## src/rtl/pipe_pkg.sv

```systemverilog
// Shared types and encodings for the RV32I pipeline hazard/sequencing controller.
package pipe_pkg;

   typedef enum logic [1:0] {
      ST_RUN       = 2'd0,
      ST_MEM_WAIT  = 2'd1,
      ST_MEM_ABORT = 2'd2
   } state_t;

   localparam logic [1:0] FWD_REG = 2'b00;
   localparam logic [1:0] FWD_MEM = 2'b01;
   localparam logic [1:0] FWD_WB  = 2'b10;

   localparam logic PC_SEL_SEQ = 1'b0;
   localparam logic PC_SEL_TGT = 1'b1;

   typedef struct packed {
      logic stall_if;
      logic stall_id;
      logic stall_ex;
      logic stall_mem;
      logic flush_id;
      logic flush_ex;
      logic flush_wb;
      logic pc_sel;
   } ctrl_t;

endpackage

```

## src/rtl/pipeline_ctrl_if.sv

```systemverilog
// Stage tags, memory handshakes and control outputs exchanged with pipeline_ctrl.
interface pipeline_ctrl_if #(
   parameter int CNT_W = 32
);
   logic [4:0]       i_id_rs1, i_id_rs2;
   logic             i_id_use_rs1, i_id_use_rs2;
   logic [4:0]       i_ex_rd;
   logic             i_ex_rd_wren, i_ex_mem_ren;
   logic [4:0]       i_ex_rs1, i_ex_rs2;
   logic             i_ex_redirect;
   logic [4:0]       i_mem_rd;
   logic             i_mem_rd_wren, i_mem_mem_ren;
   logic [4:0]       i_wb_rd;
   logic             i_wb_rd_wren;
   logic             i_imem_vld;
   logic             i_dmem_req, i_dmem_ack;
   logic             o_stall_if, o_stall_id, o_stall_ex, o_stall_mem;
   logic             o_flush_id, o_flush_ex, o_flush_wb;
   logic             o_pc_sel;
   logic [1:0]       o_fwd_a_sel, o_fwd_b_sel;
   logic             o_mem_err;
   logic [CNT_W-1:0] o_stall_cnt, o_flush_cnt;

   modport master (
      output i_id_rs1, i_id_rs2, i_id_use_rs1, i_id_use_rs2,
      output i_ex_rd, i_ex_rd_wren, i_ex_mem_ren, i_ex_rs1, i_ex_rs2, i_ex_redirect,
      output i_mem_rd, i_mem_rd_wren, i_mem_mem_ren, i_wb_rd, i_wb_rd_wren,
      output i_imem_vld, i_dmem_req, i_dmem_ack,
      input  o_stall_if, o_stall_id, o_stall_ex, o_stall_mem,
      input  o_flush_id, o_flush_ex, o_flush_wb, o_pc_sel,
      input  o_fwd_a_sel, o_fwd_b_sel, o_mem_err, o_stall_cnt, o_flush_cnt
   );

   modport slave (
      input  i_id_rs1, i_id_rs2, i_id_use_rs1, i_id_use_rs2,
      input  i_ex_rd, i_ex_rd_wren, i_ex_mem_ren, i_ex_rs1, i_ex_rs2, i_ex_redirect,
      input  i_mem_rd, i_mem_rd_wren, i_mem_mem_ren, i_wb_rd, i_wb_rd_wren,
      input  i_imem_vld, i_dmem_req, i_dmem_ack,
      output o_stall_if, o_stall_id, o_stall_ex, o_stall_mem,
      output o_flush_id, o_flush_ex, o_flush_wb, o_pc_sel,
      output o_fwd_a_sel, o_fwd_b_sel, o_mem_err, o_stall_cnt, o_flush_cnt
   );
endinterface

```

## src/rtl/fwd_sel.sv

```systemverilog
// Operand bypass select for one EX source register; MEM ALU result beats WB data.
module fwd_sel
   import pipe_pkg::*;
(
   input  logic [4:0] rs,
   input  logic [4:0] mem_rd,
   input  logic       mem_rd_wren,
   input  logic       mem_mem_ren,
   input  logic [4:0] wb_rd,
   input  logic       wb_rd_wren,
   output logic [1:0] sel
);

   always_comb begin
      // NOTE: default first so every path assigns sel and no latch is inferred.
      sel = FWD_REG;
      if (rs != 5'd0) begin
         // A load in MEM has no data yet; its value is only bypassable from WB.
         if (mem_rd_wren && !mem_mem_ren && (mem_rd == rs)) begin
            sel = FWD_MEM;
         end else if (wb_rd_wren && (wb_rd == rs)) begin
            sel = FWD_WB;
         end
      end
   end

endmodule

```

## src/rtl/pipeline_ctrl.sv

```systemverilog
// Hazard/sequencing controller: stalls, flushes, bypass selects, PC redirect,
// data-memory wait FSM with watchdog, and saturating stall/flush counters.
module pipeline_ctrl
   import pipe_pkg::*;
#(
   parameter int MEM_TIMEOUT = 64,
   parameter int CNT_W       = 32
) (
   input logic           i_clk,
   input logic           i_reset,
   pipeline_ctrl_if.slave bus
);

   localparam logic [7:0] TIMEOUT = 8'(MEM_TIMEOUT);

   state_t           state, next_state;
   logic [7:0]       wait_cnt;
   logic             mem_wait;
   logic             load_use;
   logic             cnt_flush;
   ctrl_t            ctrl;
   logic [1:0]       fwd_a, fwd_b;
   logic [CNT_W-1:0] stall_cnt, flush_cnt;

   assign mem_wait = ((state == ST_RUN) && bus.i_dmem_req && !bus.i_dmem_ack) ||
                     ((state == ST_MEM_WAIT) && !bus.i_dmem_ack);

   assign load_use = bus.i_ex_mem_ren && bus.i_ex_rd_wren && (bus.i_ex_rd != 5'd0) &&
                     ((bus.i_id_use_rs1 && (bus.i_id_rs1 == bus.i_ex_rd)) ||
                      (bus.i_id_use_rs2 && (bus.i_id_rs2 == bus.i_ex_rd)));

   always_ff @(posedge i_clk or posedge i_reset) begin
      // NOTE: registered state uses non-blocking assignments so all flops update together.
      if (i_reset) state <= ST_RUN;
      else         state <= next_state;
   end

   always_comb begin
      next_state = state;
      case (state)
         ST_RUN: begin
            if (bus.i_dmem_req && !bus.i_dmem_ack) next_state = ST_MEM_WAIT;
         end
         ST_MEM_WAIT: begin
            if (bus.i_dmem_ack)             next_state = ST_RUN;
            else if (wait_cnt >= TIMEOUT)   next_state = ST_MEM_ABORT;
         end
         ST_MEM_ABORT: next_state = ST_RUN;
         default:      next_state = ST_RUN;
      endcase
   end

   // Prioritised stall/flush decision; cnt_flush marks EX flushes caused by redirect or abort.
   always_comb begin
      ctrl        = '0;
      ctrl.pc_sel = PC_SEL_SEQ;
      cnt_flush   = 1'b0;
      if (i_reset) begin
         ctrl.flush_id = 1'b1;
         ctrl.flush_ex = 1'b1;
         ctrl.flush_wb = 1'b1;
      end else if (mem_wait) begin
         ctrl.stall_if  = 1'b1;
         ctrl.stall_id  = 1'b1;
         ctrl.stall_ex  = 1'b1;
         ctrl.stall_mem = 1'b1;
         ctrl.flush_wb  = 1'b1;
      end else if (state == ST_MEM_ABORT) begin
         ctrl.flush_id = 1'b1;
         ctrl.flush_ex = 1'b1;
         ctrl.flush_wb = 1'b1;
         cnt_flush     = 1'b1;
      end else if (bus.i_ex_redirect) begin
         ctrl.pc_sel   = PC_SEL_TGT;
         ctrl.flush_id = 1'b1;
         ctrl.flush_ex = 1'b1;
         cnt_flush     = 1'b1;
      end else if (load_use) begin
         ctrl.stall_if = 1'b1;
         ctrl.stall_id = 1'b1;
         ctrl.flush_ex = 1'b1;
      end else if (!bus.i_imem_vld) begin
         ctrl.stall_if = 1'b1;
         ctrl.flush_id = 1'b1;
      end
   end

   // Watchdog: 1 on the cycle the wait starts, counts MEM_WAIT cycles, idle at 0.
   always_ff @(posedge i_clk or posedge i_reset) begin
      if (i_reset) begin
         wait_cnt <= 8'd0;
      end else if ((state == ST_RUN) && bus.i_dmem_req && !bus.i_dmem_ack) begin
         wait_cnt <= 8'd1;
      end else if ((state == ST_MEM_WAIT) && !bus.i_dmem_ack) begin
         wait_cnt <= wait_cnt + 8'd1;
      end else begin
         wait_cnt <= 8'd0;
      end
   end

   always_ff @(posedge i_clk or posedge i_reset) begin
      if (i_reset) begin
         stall_cnt <= '0;
         flush_cnt <= '0;
      end else begin
         if (ctrl.stall_if && (stall_cnt != '1)) stall_cnt <= stall_cnt + CNT_W'(1);
         if (cnt_flush && (flush_cnt != '1))     flush_cnt <= flush_cnt + CNT_W'(1);
      end
   end

   fwd_sel u_fwd_a (
      .rs          (bus.i_ex_rs1),
      .mem_rd      (bus.i_mem_rd),
      .mem_rd_wren (bus.i_mem_rd_wren),
      .mem_mem_ren (bus.i_mem_mem_ren),
      .wb_rd       (bus.i_wb_rd),
      .wb_rd_wren  (bus.i_wb_rd_wren),
      .sel         (fwd_a)
   );

   fwd_sel u_fwd_b (
      .rs          (bus.i_ex_rs2),
      .mem_rd      (bus.i_mem_rd),
      .mem_rd_wren (bus.i_mem_rd_wren),
      .mem_mem_ren (bus.i_mem_mem_ren),
      .wb_rd       (bus.i_wb_rd),
      .wb_rd_wren  (bus.i_wb_rd_wren),
      .sel         (fwd_b)
   );

   assign bus.o_stall_if  = ctrl.stall_if;
   assign bus.o_stall_id  = ctrl.stall_id;
   assign bus.o_stall_ex  = ctrl.stall_ex;
   assign bus.o_stall_mem = ctrl.stall_mem;
   assign bus.o_flush_id  = ctrl.flush_id;
   assign bus.o_flush_ex  = ctrl.flush_ex;
   assign bus.o_flush_wb  = ctrl.flush_wb;
   assign bus.o_pc_sel    = ctrl.pc_sel;
   assign bus.o_fwd_a_sel = i_reset ? FWD_REG : fwd_a;
   assign bus.o_fwd_b_sel = i_reset ? FWD_REG : fwd_b;
   assign bus.o_mem_err   = (state == ST_MEM_ABORT);
   assign bus.o_stall_cnt = stall_cnt;
   assign bus.o_flush_cnt = flush_cnt;

endmodule

```

## src/flat_wrapper.sv

```systemverilog
// flat-port wrapper written by rule: the top's interface ports become plain ports
module pipeline_ctrl_flat import pipe_pkg::*;
#(
   parameter int MEM_TIMEOUT = 64,
   parameter int CNT_W       = 32
)
  (i_clk, i_reset, bus_i_id_rs1, bus_i_id_rs2, bus_i_id_use_rs1, bus_i_id_use_rs2, bus_i_ex_rd, bus_i_ex_rd_wren, bus_i_ex_mem_ren, bus_i_ex_rs1, bus_i_ex_rs2, bus_i_ex_redirect, bus_i_mem_rd, bus_i_mem_rd_wren, bus_i_mem_mem_ren, bus_i_wb_rd, bus_i_wb_rd_wren, bus_i_imem_vld, bus_i_dmem_req, bus_i_dmem_ack, bus_o_stall_if, bus_o_stall_id, bus_o_stall_ex, bus_o_stall_mem, bus_o_flush_id, bus_o_flush_ex, bus_o_flush_wb, bus_o_pc_sel, bus_o_fwd_a_sel, bus_o_fwd_b_sel, bus_o_mem_err, bus_o_stall_cnt, bus_o_flush_cnt);
  pipeline_ctrl_if #(.CNT_W(CNT_W)) bus_i ();
  input logic i_clk;
  input logic i_reset;
  input wire logic [$bits(bus_i.i_id_rs1)-1:0] bus_i_id_rs1;
  input wire logic [$bits(bus_i.i_id_rs2)-1:0] bus_i_id_rs2;
  input wire logic [$bits(bus_i.i_id_use_rs1)-1:0] bus_i_id_use_rs1;
  input wire logic [$bits(bus_i.i_id_use_rs2)-1:0] bus_i_id_use_rs2;
  input wire logic [$bits(bus_i.i_ex_rd)-1:0] bus_i_ex_rd;
  input wire logic [$bits(bus_i.i_ex_rd_wren)-1:0] bus_i_ex_rd_wren;
  input wire logic [$bits(bus_i.i_ex_mem_ren)-1:0] bus_i_ex_mem_ren;
  input wire logic [$bits(bus_i.i_ex_rs1)-1:0] bus_i_ex_rs1;
  input wire logic [$bits(bus_i.i_ex_rs2)-1:0] bus_i_ex_rs2;
  input wire logic [$bits(bus_i.i_ex_redirect)-1:0] bus_i_ex_redirect;
  input wire logic [$bits(bus_i.i_mem_rd)-1:0] bus_i_mem_rd;
  input wire logic [$bits(bus_i.i_mem_rd_wren)-1:0] bus_i_mem_rd_wren;
  input wire logic [$bits(bus_i.i_mem_mem_ren)-1:0] bus_i_mem_mem_ren;
  input wire logic [$bits(bus_i.i_wb_rd)-1:0] bus_i_wb_rd;
  input wire logic [$bits(bus_i.i_wb_rd_wren)-1:0] bus_i_wb_rd_wren;
  input wire logic [$bits(bus_i.i_imem_vld)-1:0] bus_i_imem_vld;
  input wire logic [$bits(bus_i.i_dmem_req)-1:0] bus_i_dmem_req;
  input wire logic [$bits(bus_i.i_dmem_ack)-1:0] bus_i_dmem_ack;
  output wire logic [$bits(bus_i.o_stall_if)-1:0] bus_o_stall_if;
  output wire logic [$bits(bus_i.o_stall_id)-1:0] bus_o_stall_id;
  output wire logic [$bits(bus_i.o_stall_ex)-1:0] bus_o_stall_ex;
  output wire logic [$bits(bus_i.o_stall_mem)-1:0] bus_o_stall_mem;
  output wire logic [$bits(bus_i.o_flush_id)-1:0] bus_o_flush_id;
  output wire logic [$bits(bus_i.o_flush_ex)-1:0] bus_o_flush_ex;
  output wire logic [$bits(bus_i.o_flush_wb)-1:0] bus_o_flush_wb;
  output wire logic [$bits(bus_i.o_pc_sel)-1:0] bus_o_pc_sel;
  output wire logic [$bits(bus_i.o_fwd_a_sel)-1:0] bus_o_fwd_a_sel;
  output wire logic [$bits(bus_i.o_fwd_b_sel)-1:0] bus_o_fwd_b_sel;
  output wire logic [$bits(bus_i.o_mem_err)-1:0] bus_o_mem_err;
  output wire logic [$bits(bus_i.o_stall_cnt)-1:0] bus_o_stall_cnt;
  output wire logic [$bits(bus_i.o_flush_cnt)-1:0] bus_o_flush_cnt;
  assign bus_i.i_id_rs1 = bus_i_id_rs1;
  assign bus_i.i_id_rs2 = bus_i_id_rs2;
  assign bus_i.i_id_use_rs1 = bus_i_id_use_rs1;
  assign bus_i.i_id_use_rs2 = bus_i_id_use_rs2;
  assign bus_i.i_ex_rd = bus_i_ex_rd;
  assign bus_i.i_ex_rd_wren = bus_i_ex_rd_wren;
  assign bus_i.i_ex_mem_ren = bus_i_ex_mem_ren;
  assign bus_i.i_ex_rs1 = bus_i_ex_rs1;
  assign bus_i.i_ex_rs2 = bus_i_ex_rs2;
  assign bus_i.i_ex_redirect = bus_i_ex_redirect;
  assign bus_i.i_mem_rd = bus_i_mem_rd;
  assign bus_i.i_mem_rd_wren = bus_i_mem_rd_wren;
  assign bus_i.i_mem_mem_ren = bus_i_mem_mem_ren;
  assign bus_i.i_wb_rd = bus_i_wb_rd;
  assign bus_i.i_wb_rd_wren = bus_i_wb_rd_wren;
  assign bus_i.i_imem_vld = bus_i_imem_vld;
  assign bus_i.i_dmem_req = bus_i_dmem_req;
  assign bus_i.i_dmem_ack = bus_i_dmem_ack;
  assign bus_o_stall_if = bus_i.o_stall_if;
  assign bus_o_stall_id = bus_i.o_stall_id;
  assign bus_o_stall_ex = bus_i.o_stall_ex;
  assign bus_o_stall_mem = bus_i.o_stall_mem;
  assign bus_o_flush_id = bus_i.o_flush_id;
  assign bus_o_flush_ex = bus_i.o_flush_ex;
  assign bus_o_flush_wb = bus_i.o_flush_wb;
  assign bus_o_pc_sel = bus_i.o_pc_sel;
  assign bus_o_fwd_a_sel = bus_i.o_fwd_a_sel;
  assign bus_o_fwd_b_sel = bus_i.o_fwd_b_sel;
  assign bus_o_mem_err = bus_i.o_mem_err;
  assign bus_o_stall_cnt = bus_i.o_stall_cnt;
  assign bus_o_flush_cnt = bus_i.o_flush_cnt;
  pipeline_ctrl #(.MEM_TIMEOUT(MEM_TIMEOUT), .CNT_W(CNT_W)) u_core (.i_clk(i_clk), .i_reset(i_reset), .bus(bus_i));
endmodule
```

## config.mk

```make
export PLATFORM = ihp-sg13g2
export DESIGN_NAME = pipeline_ctrl_flat
export DESIGN_NICKNAME = d
export VERILOG_FILES = /design/src/rtl/pipe_pkg.sv /design/src/rtl/pipeline_ctrl_if.sv /design/src/rtl/fwd_sel.sv /design/src/rtl/pipeline_ctrl.sv /design/src/flat_wrapper.sv
export SDC_FILE = /design/constraint.sdc
export NUM_CORES = 1
export LEC_CHECK = 0
export BUFFER_PORTS_ARGS = -buffer_cell sg13g2_buf_4
export CAP_MARGIN = 20
export CELL_PAD_IN_SITES_DETAIL_PLACEMENT = 0
export CELL_PAD_IN_SITES_GLOBAL_PLACEMENT = 1
export CORE_MARGIN = 20
export CORE_UTILIZATION = 42
export CTS_CLUSTER_SIZE = 4
export DETAILED_ROUTE_END_ITERATION = 8
export HOLD_SLACK_MARGIN = 0.1
export PLACE_DENSITY_LB_ADDON = 0.1
export REMOVE_ABC_BUFFERS = 1
export SLEW_MARGIN = 20
export SYNTH_ARGS = -nofsm -noshare
export SYNTH_HDL_FRONTEND = slang
export SYNTH_SLANG_ARGS = --single-unit
```

## constraint.sdc

```tcl
create_clock -name i_clk -period 3.55 [get_ports i_clk]
set_clock_uncertainty 0.15 [all_clocks]
set_input_delay 0.1775 -clock i_clk [delete_from_list [all_inputs] [get_ports i_clk]]
set_output_delay 0.1775 -clock i_clk [all_outputs]
set_load 0.05 [all_outputs]
```

### Yosys cells after proc, flatten, opt, wreduce, memory -nomap -nowiden

Index checks and enable logic that the tools add are counted.

* reduce and logical (&&, ||, !) cells: 25
* order comparisons: 1
* eq/ne operators: 12
* mux-type cells: 36
* $add $sub $neg: 3

Operators by type and width (number)
* $add 32x1->32 const B: 2
* $ne 32x32->1 const B: 2
* $mux 2: 18
* $eq 5x5->1: 6
* $logic_and 1x1->1: 16
* $mux 8: 2
* $reduce_bool 5->1: 3
* $mux 1: 13
* $add 8x1->8 const B: 1
* $ge 8x7->1 const B: 1
* $mux 4: 1
* $pmux 2 s2: 1
* $mux 3: 1
* $ne 3x3->1 const B: 1
* $eq 2x1->1 const B: 1
* $eq 2x2->1 const B: 1
* $logic_not 1->1: 2
* $logic_not 2->1: 1
* $logic_or 1x1->1: 2
* $ne 2x2->1 const B: 1
* $reduce_and 2->1: 1

* input port bits: 48
* output and inout bits: 77
* bits in registers: 74
* word-level logic and storage cells: 81

### Logic depth before layout (Yosys ltp)

Gate-level depths: netlist (run 1).

* depth in word-level cells: 10
* gate-level depth with buffers: 11
* depth with buffers taken out: 8

### Hierarchy

A second synthesis (run 1) with hierarchy kept.

* cells, all modules: 391
* area, all modules: 7177.7 µm²

By module, submodules not included
* pipeline_ctrl: cells an instance 353, instances 1, area an instance 6695.1 µm², seq. area each 3625.2 µm²
* fwd_sel: cells an instance 19, instances 2, area an instance 241.3 µm², seq. area each 0.0 µm²

### Worst setup path before layout (run 1)

OpenSTA, ideal clock, no wires.

* kind: in2reg
* start point: input i_reset
* end point: register u_core.stall_cnt[2] (netlist: u_core.bus.o_stall_cnt[2])
* setup time: 0.130 ns
* slack: 0.661 ns
* path buffers: 3
* arrival: 2.609 ns
* data required time: 3.270 ns
* stages: 10
* path through: buf_1 -> inv_1 -> nand2b_1 -> inv_2 -> nor2_1 -> a221oi_1 -> buf_2 -> buf_8 -> nand3_1 -> xnor2_1

* word-level cells in the longest chain between the ends: 2

RTL lines
* from (decl): line flat_wrapper.sv:10 `input logic i_reset;`
* $mux 4: line pipeline_ctrl.sv:58 `if (i_reset) begin`
* $logic_and 1x1->1: line pipeline_ctrl.sv:106 `if (ctrl.stall_if && (stall_cnt != '1)) stall_cnt <= stall_cnt + CNT_W'(1);`
* to (signal assigned): line pipeline_ctrl.sv:106
* to (decl): line pipeline_ctrl.sv:23 `logic [CNT_W-1:0] stall_cnt, flush_cnt;`

Every way passes these cells.
A chain may end at the register's enable or synchronous reset.

### Worst setup path after layout (run 1)

* start point: input bus_i_dmem_ack
* end point: register u_core.stall_cnt[10] (netlist: u_core.bus.o_stall_cnt[10])

* word-level cells in the longest chain between the ends: 6
* elaborated cells between the ends (all ways): 7
* classes of those cells: mux: 2; reduce/logical: 5

RTL lines
* from (decl): line flat_wrapper.sv:28 `input wire logic [$bits(bus_i.i_dmem_ack)-1:0] bus_i_dmem_ack;`
* $logic_not 1->1 (*): line pipeline_ctrl.sv:25, pipeline_ctrl.sv:26
* $logic_and 1x1->1, on equally long branches: line pipeline_ctrl.sv:25, pipeline_ctrl.sv:26
* $logic_or 1x1->1 (*): line pipeline_ctrl.sv:25 `assign mem_wait = ((state == ST_RUN) && bus.i_dmem_req && !bus.i_dmem_ack) ||`
* $mux 2 (*): line pipeline_ctrl.sv:62 `end else if (mem_wait) begin`
* $mux 4 (*): line pipeline_ctrl.sv:58
* $logic_and 1x1->1 (*): line pipeline_ctrl.sv:106

Every way passes the cells marked *; elsewhere a longest branch is shown, timed or not.

==> summary.txt, run 1 <==
=================================================================================
Status                                                               complete, but fails checks
Failing checks                                                       max-fanout violations
Tap Cells                                                                       0
Floorplan row count                                                            33
Complex-gate fraction of the synthesized area                              3.670%
Total Routing Usage GR                                                     7.072%
R2r worst-path depth                                                            7
Area of the die                                                       0.02927 mm²
Maximum level of the CTS H-tree                                                 4
Post-synth cell types                                                          34
Hold path depth                                                                 5
Dpl cell area                                                        0.008983 mm²
Achievable Freq                                                         480.0 MHz
Number of max-fanout violations in the final report                             1
Wirelength, routed                                                       15.06 mm
Average wire per cell in the routed design                               27.38 µm
Clk pin slew, worst setup/hold paths                                        30 ps
Area fraction in and, or, nand and nor cells after synthesis               23.78%
Main flop type after synthesis                                       sg13g2_dfrbpq_1
Main combinational cell family by area after synthesis               simple AND/OR/NAND/NOR gates
Max-slew violation count                                                        0
CTS tree                                                                     done
Number of filler cells placed in the layout                                   858
Final count of negative-setup-slack endpoints                                   0
Path class of the lowest-slack min-delay path                           in -> reg
RSZ-0062 raised after global routing                                           no
Reported leakage power                                                   494.0 nW
CP max FO                                                                       8
Clock tree buffer depth                                                         2
Library cell occupying the most area in the post-synthesis netlist   sg13g2_dfrbpq_1
Largest net degree at the start of global routing                              17
Area inside the core boundary                                         0.01629 mm²
First element of the critical path                                   bus_i_dmem_ack
First-pass GRT wire length                                               23.13 mm
Share of layout cells above drive strength 1                               27.27%
Relative slew margins                                                      81.87%
Max cap viols                                                                   0
Main area contributors after synthesis                               sg13g2_dfrbpq_1, sg13g2_xnor2_1, sg13g2_xor2_1, sg13g2_nand3_1, sg13g2_nand4_1
Endpoint type of the worst setup path                                        flop
Final non-filler cell area                                           0.009506 mm²
Clock Tree Root                                                      sg13g2_buf_4
Worst R2R Start                                                      u_core.bus.o_stall_cnt[5]
Post-Syn Area                                                        0.007218 mm²
Routed Antenna Nets                                                             0
Period Utilization, post-route                                             58.69%
Amount of wire on Metal3 after detailed routing                          7.017 mm
Post-Synthesis Mean Instance Area                                       18.23 µm²
Clock buffers created by TritonCTS                                             17
Final critical delay including setup and external delays                  2083 ps
Worst min-delay path startpoint                                      bus_i_ex_redirect
Vias post-DR                                                                 3171
WL Metal2                                                                7.906 mm
Height of the chip                                                       171.1 µm
Register-to-register setup slack                                          1530 ps
Number of top-level design ports                                              125
Kind of start point of the critical path                                input pin
Fraction of post-synthesis cell area in the top cell type by area          50.23%
Skew-Pair Late Insertion Delay                                             330 ps
Resize count post-CTS                                                           0
Diodes inserted                                                                 0
Post-CTS setup buffer count                                                     0
Area growth from synthesis to layout                                       31.70%
Highest ir drop seen on vdd                                              3.469 mV
Global-route congestion overflow total                                          0
Count of clock tree sinks                                                      74
Setup TNS                                                                    0 ps
Syn. warnings                                                                   1
Hold violation total from the final report                                      0
Mux cell area share after synthesis                                        1.533%
Data required time at the worst endpoint                                  3610 ps
Register area share after synthesis                                        50.23%
Detailed-routed wire length on Metal4                                      137 µm
First-pass detailed-route iteration total                                       4
Power density cells                                                  226.7 mW/mm²
IO Port Bufs                                                                  124
Violation count after the first detailed-routing iteration                     98
Post-detailed-placement half-perimeter wirelength                        12.30 mm
Number of global-route vias before repair                                    3431
Average vias per placed instance                                            5.765
Type of the worst setup path                                            in -> reg
#FFs+latches synth                                                             74
Crit path arrival time                                                    2140 ps
Horiz. Die Dim                                                           171.1 µm
Effective utilization at floorplan                                         44.32%
Total DRC errors in the routed layout                                           0
Initial antenna violation count                                                 0
Final net count                                                               594
Global placement routability congestion                                    0.5472
Number of standard cells after synthesis                                      396
XOR/XNOR Fraction of Synth Area                                            17.70%
Worst Tran Pin Value                                                     454.7 ps
=================================================================================
[state kept, by name, indices dropped and copies added, names as in the netlist]
name	cells
u_core.wait_cnt	8
u_core.bus.o_stall_cnt	32
u_core.state	2
u_core.bus.o_flush_cnt	32
[synthesized netlist by cell type (all sizes together), types with 3 or more instances]
cell type   n
a21oi      13
nand2b      5
dfrbpq     74
nand4      26
o21ai       9
and3       11
nor2       18
and4       10
nor4       11
and2       17
nand3      32
xor2       26
xnor2      62
or2         3
mux2        6
nand2      26
nor3       10
inv        13
buf        15
[per-layer routing]
metal	up-vias	share of wire (%)	global-route usage (%)
Metal5	-	0	0
Metal3	17	47	11.76
Metal1	1738	-	-
Metal4	0	0.91	0.09421
Metal2	1416	52	17.02
[cells in the final DEF, fill, tap and decap left out, types with 18 or more instances in the layout]
cell / synthesis / layout
sg13g2_dfrbpq_1: 74 / 74
sg13g2_inv_1: 12 / 18
sg13g2_nor2_1: 18 / 18
sg13g2_xnor2_1: 62 / 62
sg13g2_buf_4: 2 / 125
sg13g2_xor2_1: 26 / 26
sg13g2_nand3_1: 32 / 32
sg13g2_nand2_1: 26 / 26
sg13g2_nand4_1: 26 / 26
[report_power, final]
part	switching [mW]	internal (mW)
clock network	0.223	0.344
registers	0.0471	1.21
logic	0.194	0.141
total	0.464	1.69
[logic make-up (layout without fill, tap and decap cells)]
logic type             after synthesis  in the layout
XOR/XNOR                            88             88
AND/OR/NAND/NOR                    173            173
AO/OA/AOI/OAI                       27             27
buffers and inverters               28            182
flip-flops                          74             74
multiplexers                         6              6
[final cells by class]
class                           count  area (µm²)  share of cell area (%)
Clock buffer                       17       391.9                   4.123
Timing Repair Buffer              146        2014                   21.19
Sequential cell                    74        3625                   38.14
Multi-Input combinational cell    294        3369                   35.45
Clock inverter                      6       32.66                  0.3436
Inverter                           13       72.58                  0.7635
[timing repair]
item,4_1_cts,5_1_grt
hold endpoints to repair,20,0
setup endpoints to repair,0,0
hold buffers,6,0
[through the flow]
stage	hold WS [ps]	setup slack [ps]	total power, mW	utilization (%)	instances
2_1_floorplan	138.9	300.5	1.448	-	381
3_3_place_gp	136.6	1590	1.598	55.16	521
3_5_place_dp	135.7	1505	1.601	55.16	521
4_1_cts	112.0	1484	2.176	58.37	550
5_1_grt	153.5	1333	2.234	58.37	550
6_report	136.4	1467	2.155	58.37	550
[path summary, 6_finish.rpt]
| check | to |
|---|---|
| max | u_core.bus.o_stall_cnt[10] |
| min | u_core.bus.o_stall_cnt[31] |
| max reg2reg | u_core.bus.o_stall_cnt[20] |
| min reg2reg | u_core.bus.o_flush_cnt[15] |
| max in group asynchronous | u_core.bus.o_flush_cnt[26] |
| min in group asynchronous | u_core.bus.o_stall_cnt[29] |
[critical path, stage by stage]
cell	delay (ps)
sg13g2_dlygate4sd3_1	360
sg13g2_buf_4	80
sg13g2_nor2_1	120
sg13g2_nand2b_2	120
sg13g2_nand2b_1	150
sg13g2_inv_2	80
sg13g2_nor2_1	70
sg13g2_a221oi_1	240
sg13g2_buf_1	220
sg13g2_buf_1	210
sg13g2_nand4_1	180
sg13g2_xnor2_1	120
(Power assumes the default switching activity.)
==> run 2, diff against run 1 <==
- ABC_AREA: not set -> 1
- CORE_UTILIZATION: 42 -> 41
- clock period: 3.55 -> 2.1 ns (I/O delays scaled with it)
==> summary.txt, run 2 <==
=================================================================================
CP bufs+invs                                                                    7   was 5
Most common library cell in the layout ignoring fill and taps        sg13g2_buf_1   was sg13g2_buf_4
Final critical delay including setup and external delays                  2445 ps
Post-detailed-placement half-perimeter wirelength                        12.75 mm   was 12.30 mm
First element of the critical path                                   u_core.bus.o_flush_cnt[1]   was bus_i_dmem_ack
Clock buffers created by TritonCTS                                             17   unchanged
Status                                                               complete, but fails checks   unchanged
Number of global-route vias before repair                                    4914   was 3431
Max cap viols                                                                   0   unchanged
Share of total power in sequential cells                                    45.2%   was 58.1%
Final non-filler cell area                                            0.01196 mm²   was 0.009506 mm²
Clock tree buffer depth                                                         2   unchanged
RSZ-0062 raised after global routing                                          yes   was no
Number of standard cells after synthesis                                      496   was 396
Register area share after synthesis                                        48.29%   was 50.23%
Main area contributors after synthesis                               sg13g2_dfrbpq_1, sg13g2_xnor2_1, sg13g2_inv_1, sg13g2_nor2_1, sg13g2_nand2_1   was sg13g2_dfrbpq_1, sg13g2_xnor2_1, sg13g2_xor2_1, sg13g2_nand3_1, sg13g2_nand4_1
Power density cells                                                  428.1 mW/mm²   was 226.7 mW/mm²
Path class of the lowest-slack min-delay path                          reg -> reg   was in -> reg
Syn. warnings                                                                   1   unchanged
Worst min-delay path startpoint                                      u_core.wait_cnt[0]   was bus_i_ex_redirect
Top cells by count, synth                                            sg13g2_inv_1, sg13g2_dfrbpq_1, sg13g2_nor2_1   was sg13g2_dfrbpq_1, sg13g2_xnor2_1, sg13g2_nand3_1
Share of layout cells above drive strength 1                               27.32%   was 27.27%
Failing checks                                                       max-fanout violations, negative setup slack   was max-fanout violations
Dpl cell area                                                        0.009740 mm²   was 0.008983 mm²
Final net count                                                               926   was 594
Register-to-register setup slack                                          -350 ps   was 1530 ps
Vias post-DR                                                                 4711   was 3171
Hold path depth                                                                 1   was 5
Number of stages on the worst setup path                                       20   was 12
Routed Antenna Nets                                                             0   unchanged
Maximum level of the CTS H-tree                                                 4   unchanged
First-pass GRT wire length                                               33.52 mm   was 23.13 mm
Reported leakage power                                                   466.0 nW   was 494.0 nW
Global placement routability congestion                                    0.5020   was 0.5472
Utilization of the core after routing                                      67.01%   was 58.37%
Internal power component                                                 3.565 mW   was 1.691 mW
Fraction of post-synthesis cell area in the top cell type by area          48.29%   was 50.23%
Highest ir drop seen on vdd                                              11.71 mV   was 3.469 mV
Final count of negative-setup-slack endpoints                                  64   was 0
Wirelength, routed                                                       20.79 mm   was 15.06 mm
Hold violation total from the final report                                      0   unchanged
Most frequent cell after synthesis                                   sg13g2_inv_1   was sg13g2_dfrbpq_1
Clock Tree Root                                                      sg13g2_buf_4   unchanged
Cell chain of the critical path                                      nand2_2 -> nor2_2 -> nand2_2 -> nor2_2 -> nand2_2 -> nor2_2 -> nand3_1 -> nor3_2 -> nand4_1 -> nor3_2 -> buf_1 -> buf_1 -> buf_1 -> buf_1 -> buf_1 -> buf_1 -> buf_1 -> nand2_2 -> nor3_2 -> xor2_1   was dlygate4sd3_1 -> buf_4 -> nor2_1 -> nand2b_2 -> nand2b_1 -> inv_2 -> nor2_1 -> a221oi_1 -> buf_1 -> buf_1 -> nand4_1 -> xnor2_1
Max-slew violation count                                                        0   unchanged
Largest net degree at the start of global routing                              17   unchanged
Dominant delay contributor by cell family on the critical path       simple AND/OR/NAND/NOR gates   was buffers and inverters
Share of power burned in combinational logic                                35.9%   was 15.5%
Horiz. Die Dim                                                           175.3 µm   was 171.1 µm
Crit path arrival time                                                    2500 ps   was 2140 ps
Diodes inserted                                                                 0   unchanged
Skew-Pair Late Insertion Delay                                             330 ps   about the same
Achievable Freq                                                         408.9 MHz
Violation count after the first detailed-routing iteration                    291   was 98
CP max FO                                                                       3   was 8
Switching power share of the total                                         30.35%   was 21.51%
Initial antenna violation count                                                 0   unchanged
Setup ws final                                                          -345.4 ps   was 1467 ps
Endpoint type of the worst setup path                                        flop   unchanged
CTS tree                                                                     done   unchanged
Total DRC errors in the routed layout                                           0   unchanged
Critical path's largest stage delay                                        200 ps   was 360 ps
Post-synth cell types                                                          27   was 34
Most Frequent Cell on Critical Path                                  sg13g2_buf_1
Main flop type after synthesis                                       sg13g2_dfrbpq_1   unchanged
Worst R2R Start                                                      u_core.bus.o_flush_cnt[1]   was u_core.bus.o_stall_cnt[5]
Average vias per placed instance                                            5.341   was 5.765
Cell at the slowest stage of the critical path                       sg13g2_dfrbpq_2   was sg13g2_dlygate4sd3_1
IO Port Bufs                                                                  124   unchanged
Timing endpoint of the critical path                                 u_core.bus.o_flush_cnt[19]   was u_core.bus.o_stall_cnt[10]
Effective utilization at floorplan                                         42.07%   was 44.32%
Average wire per cell in the routed design                               23.58 µm   was 27.38 µm
Period Utilization, post-route                                             116.4%
Tap Cells                                                                       0   unchanged
Worst reg2reg endpoint                                               u_core.bus.o_flush_cnt[19]   was u_core.bus.o_stall_cnt[20]
Power spent charging and discharging nets                                1.554 mW   was 463.5 µW
First-pass detailed-route iteration total                                       4   unchanged
Data required time at the worst endpoint                                  2160 ps   was 3610 ps
Worst Tran Pin Value                                                     234.5 ps   was 454.7 ps
Type of the worst setup path                                           reg -> reg   was in -> reg
Area growth from synthesis to layout                                       59.26%   was 31.70%
Relative contribution of the clock network to total power                   18.9%   was 26.3%
Floorplan row count                                                            35   was 33
Hold slack                                                               139.6 ps   was 136.4 ps
Total Routing Usage GR                                                     9.531%   was 7.072%
Kind of start point of the critical path                                     flop   was input pin
Post-Synthesis Mean Instance Area                                       15.14 µm²   was 18.23 µm²
Number of top-level design ports                                              125   unchanged
Global-route congestion overflow total                                          0   unchanged
Post-Syn Area                                                        0.007508 mm²   was 0.007218 mm²
Library cell occupying the most area in the post-synthesis netlist   sg13g2_dfrbpq_1   unchanged
Count of clock tree sinks                                                      74   unchanged
Commonest cells after routing, fill and taps aside                   sg13g2_buf_1, sg13g2_buf_4, sg13g2_inv_1   was sg13g2_buf_4, sg13g2_dfrbpq_1, sg13g2_xnor2_1
Height of the chip                                                       175.3 µm   was 171.1 µm
R2r worst-path depth                                                           20   was 7
Number of max-fanout violations in the final report                             1   unchanged
Relative slew margins                                                      90.65%   was 81.87%
Area of the die                                                       0.03074 mm²   was 0.02927 mm²
PnR Total Power                                                          5.119 mW   was 2.155 mW
Clk pin slew, worst setup/hold paths                                        30 ps   about the same
#FFs+latches synth                                                             74   unchanged
Area inside the core boundary                                         0.01784 mm²   was 0.01629 mm²
=================================================================================
## run 2: power by group through the flow
| stage | registers, mW | clock network [mW] | logic (mW) |
|---|---|---|---|
| after floorplan | 2.71 | 0 | 0.376 |
| after global placement | 2.31 | 0 | 1.33 |
| after detailed placement | 2.32 | 0 | 1.34 |
| after CTS | 2.30 | 0.974 | 1.71 |
| after global routing | 2.34 | 1.04 | 1.97 |
| final | 2.31 | 0.969 | 1.84 |
## run 2: through the flow
step / setup WS, ps / std cells / setup TNS, ps
after global routing: -541.2 / 882 / -28650
after CTS: -150.5 / 890 / -5108
final: -345.4 / 882 / -16250
after floorplan: -746.4 / 488 / -36520
after global placement: -107.9 / 676 / -2762
after detailed placement: -175.0 / 676 / -6791
## run 2: how the worst min path moves through the flow
stage,endpoint,slack (ps)
after global placement,u_core.wait_cnt[0],130
final,u_core.wait_cnt[0],140
after floorplan,u_core.state[0],110
after global routing,u_core.wait_cnt[0],160
after detailed placement,u_core.wait_cnt[0],140
after CTS,u_core.bus.o_flush_cnt[27],140
## run 2: timing repair
action / CTS / global route
setup endpoints to repair: 64 / 64
hold endpoints to repair: 16 / 0
hold buffers: 7 / 0
gates resized for setup: 41 / 30
setup buffers: 193 / 15
pin swaps: 15 / 19
## run 2: cell type report
class                           count  area [µm²]
Fill cell                         854        5888
Timing Repair Buffer              371        3946
Clock inverter                      6       32.66
Sequential cell                    74        3632
Clock buffer                       17       391.9
Inverter                          100       562.5
Multi-Input combinational cell    314        3391
## run 2: worst register-to-register path: cells and delay by family (launching register included)
| family | cells | stage delay [ps] |
|---|---|---|
| XOR/XNOR | 1 | 110 |
| flip-flops | 1 | 200 |
| buffers and inverters | 7 | 550 |
| AND/OR/NAND/NOR | 12 | 1310 |
## run 2: per-layer routing
metal   global-route usage (%)  vias up  wire length, µm
Metal1                       -     2410                -
Metal2                   26.69     2127            12300
Metal3                   11.57      174             6998
Metal4                   2.002        0             1497
Metal5                       0        -                0
## run 2: cell families (layout without fill, tap and decap cells)
family | count (synthesis) | count (layout) | synth area share (%)
and+or+nand+nor | 205 | 205 | 25.11
buffers and inverters | 108 | 494 | 8.700
AOI/OAI and AO/OA | 54 | 54 | 7.269
xor gates and xnor gates | 55 | 55 | 10.63
DFF | 74 | 74 | 48.29
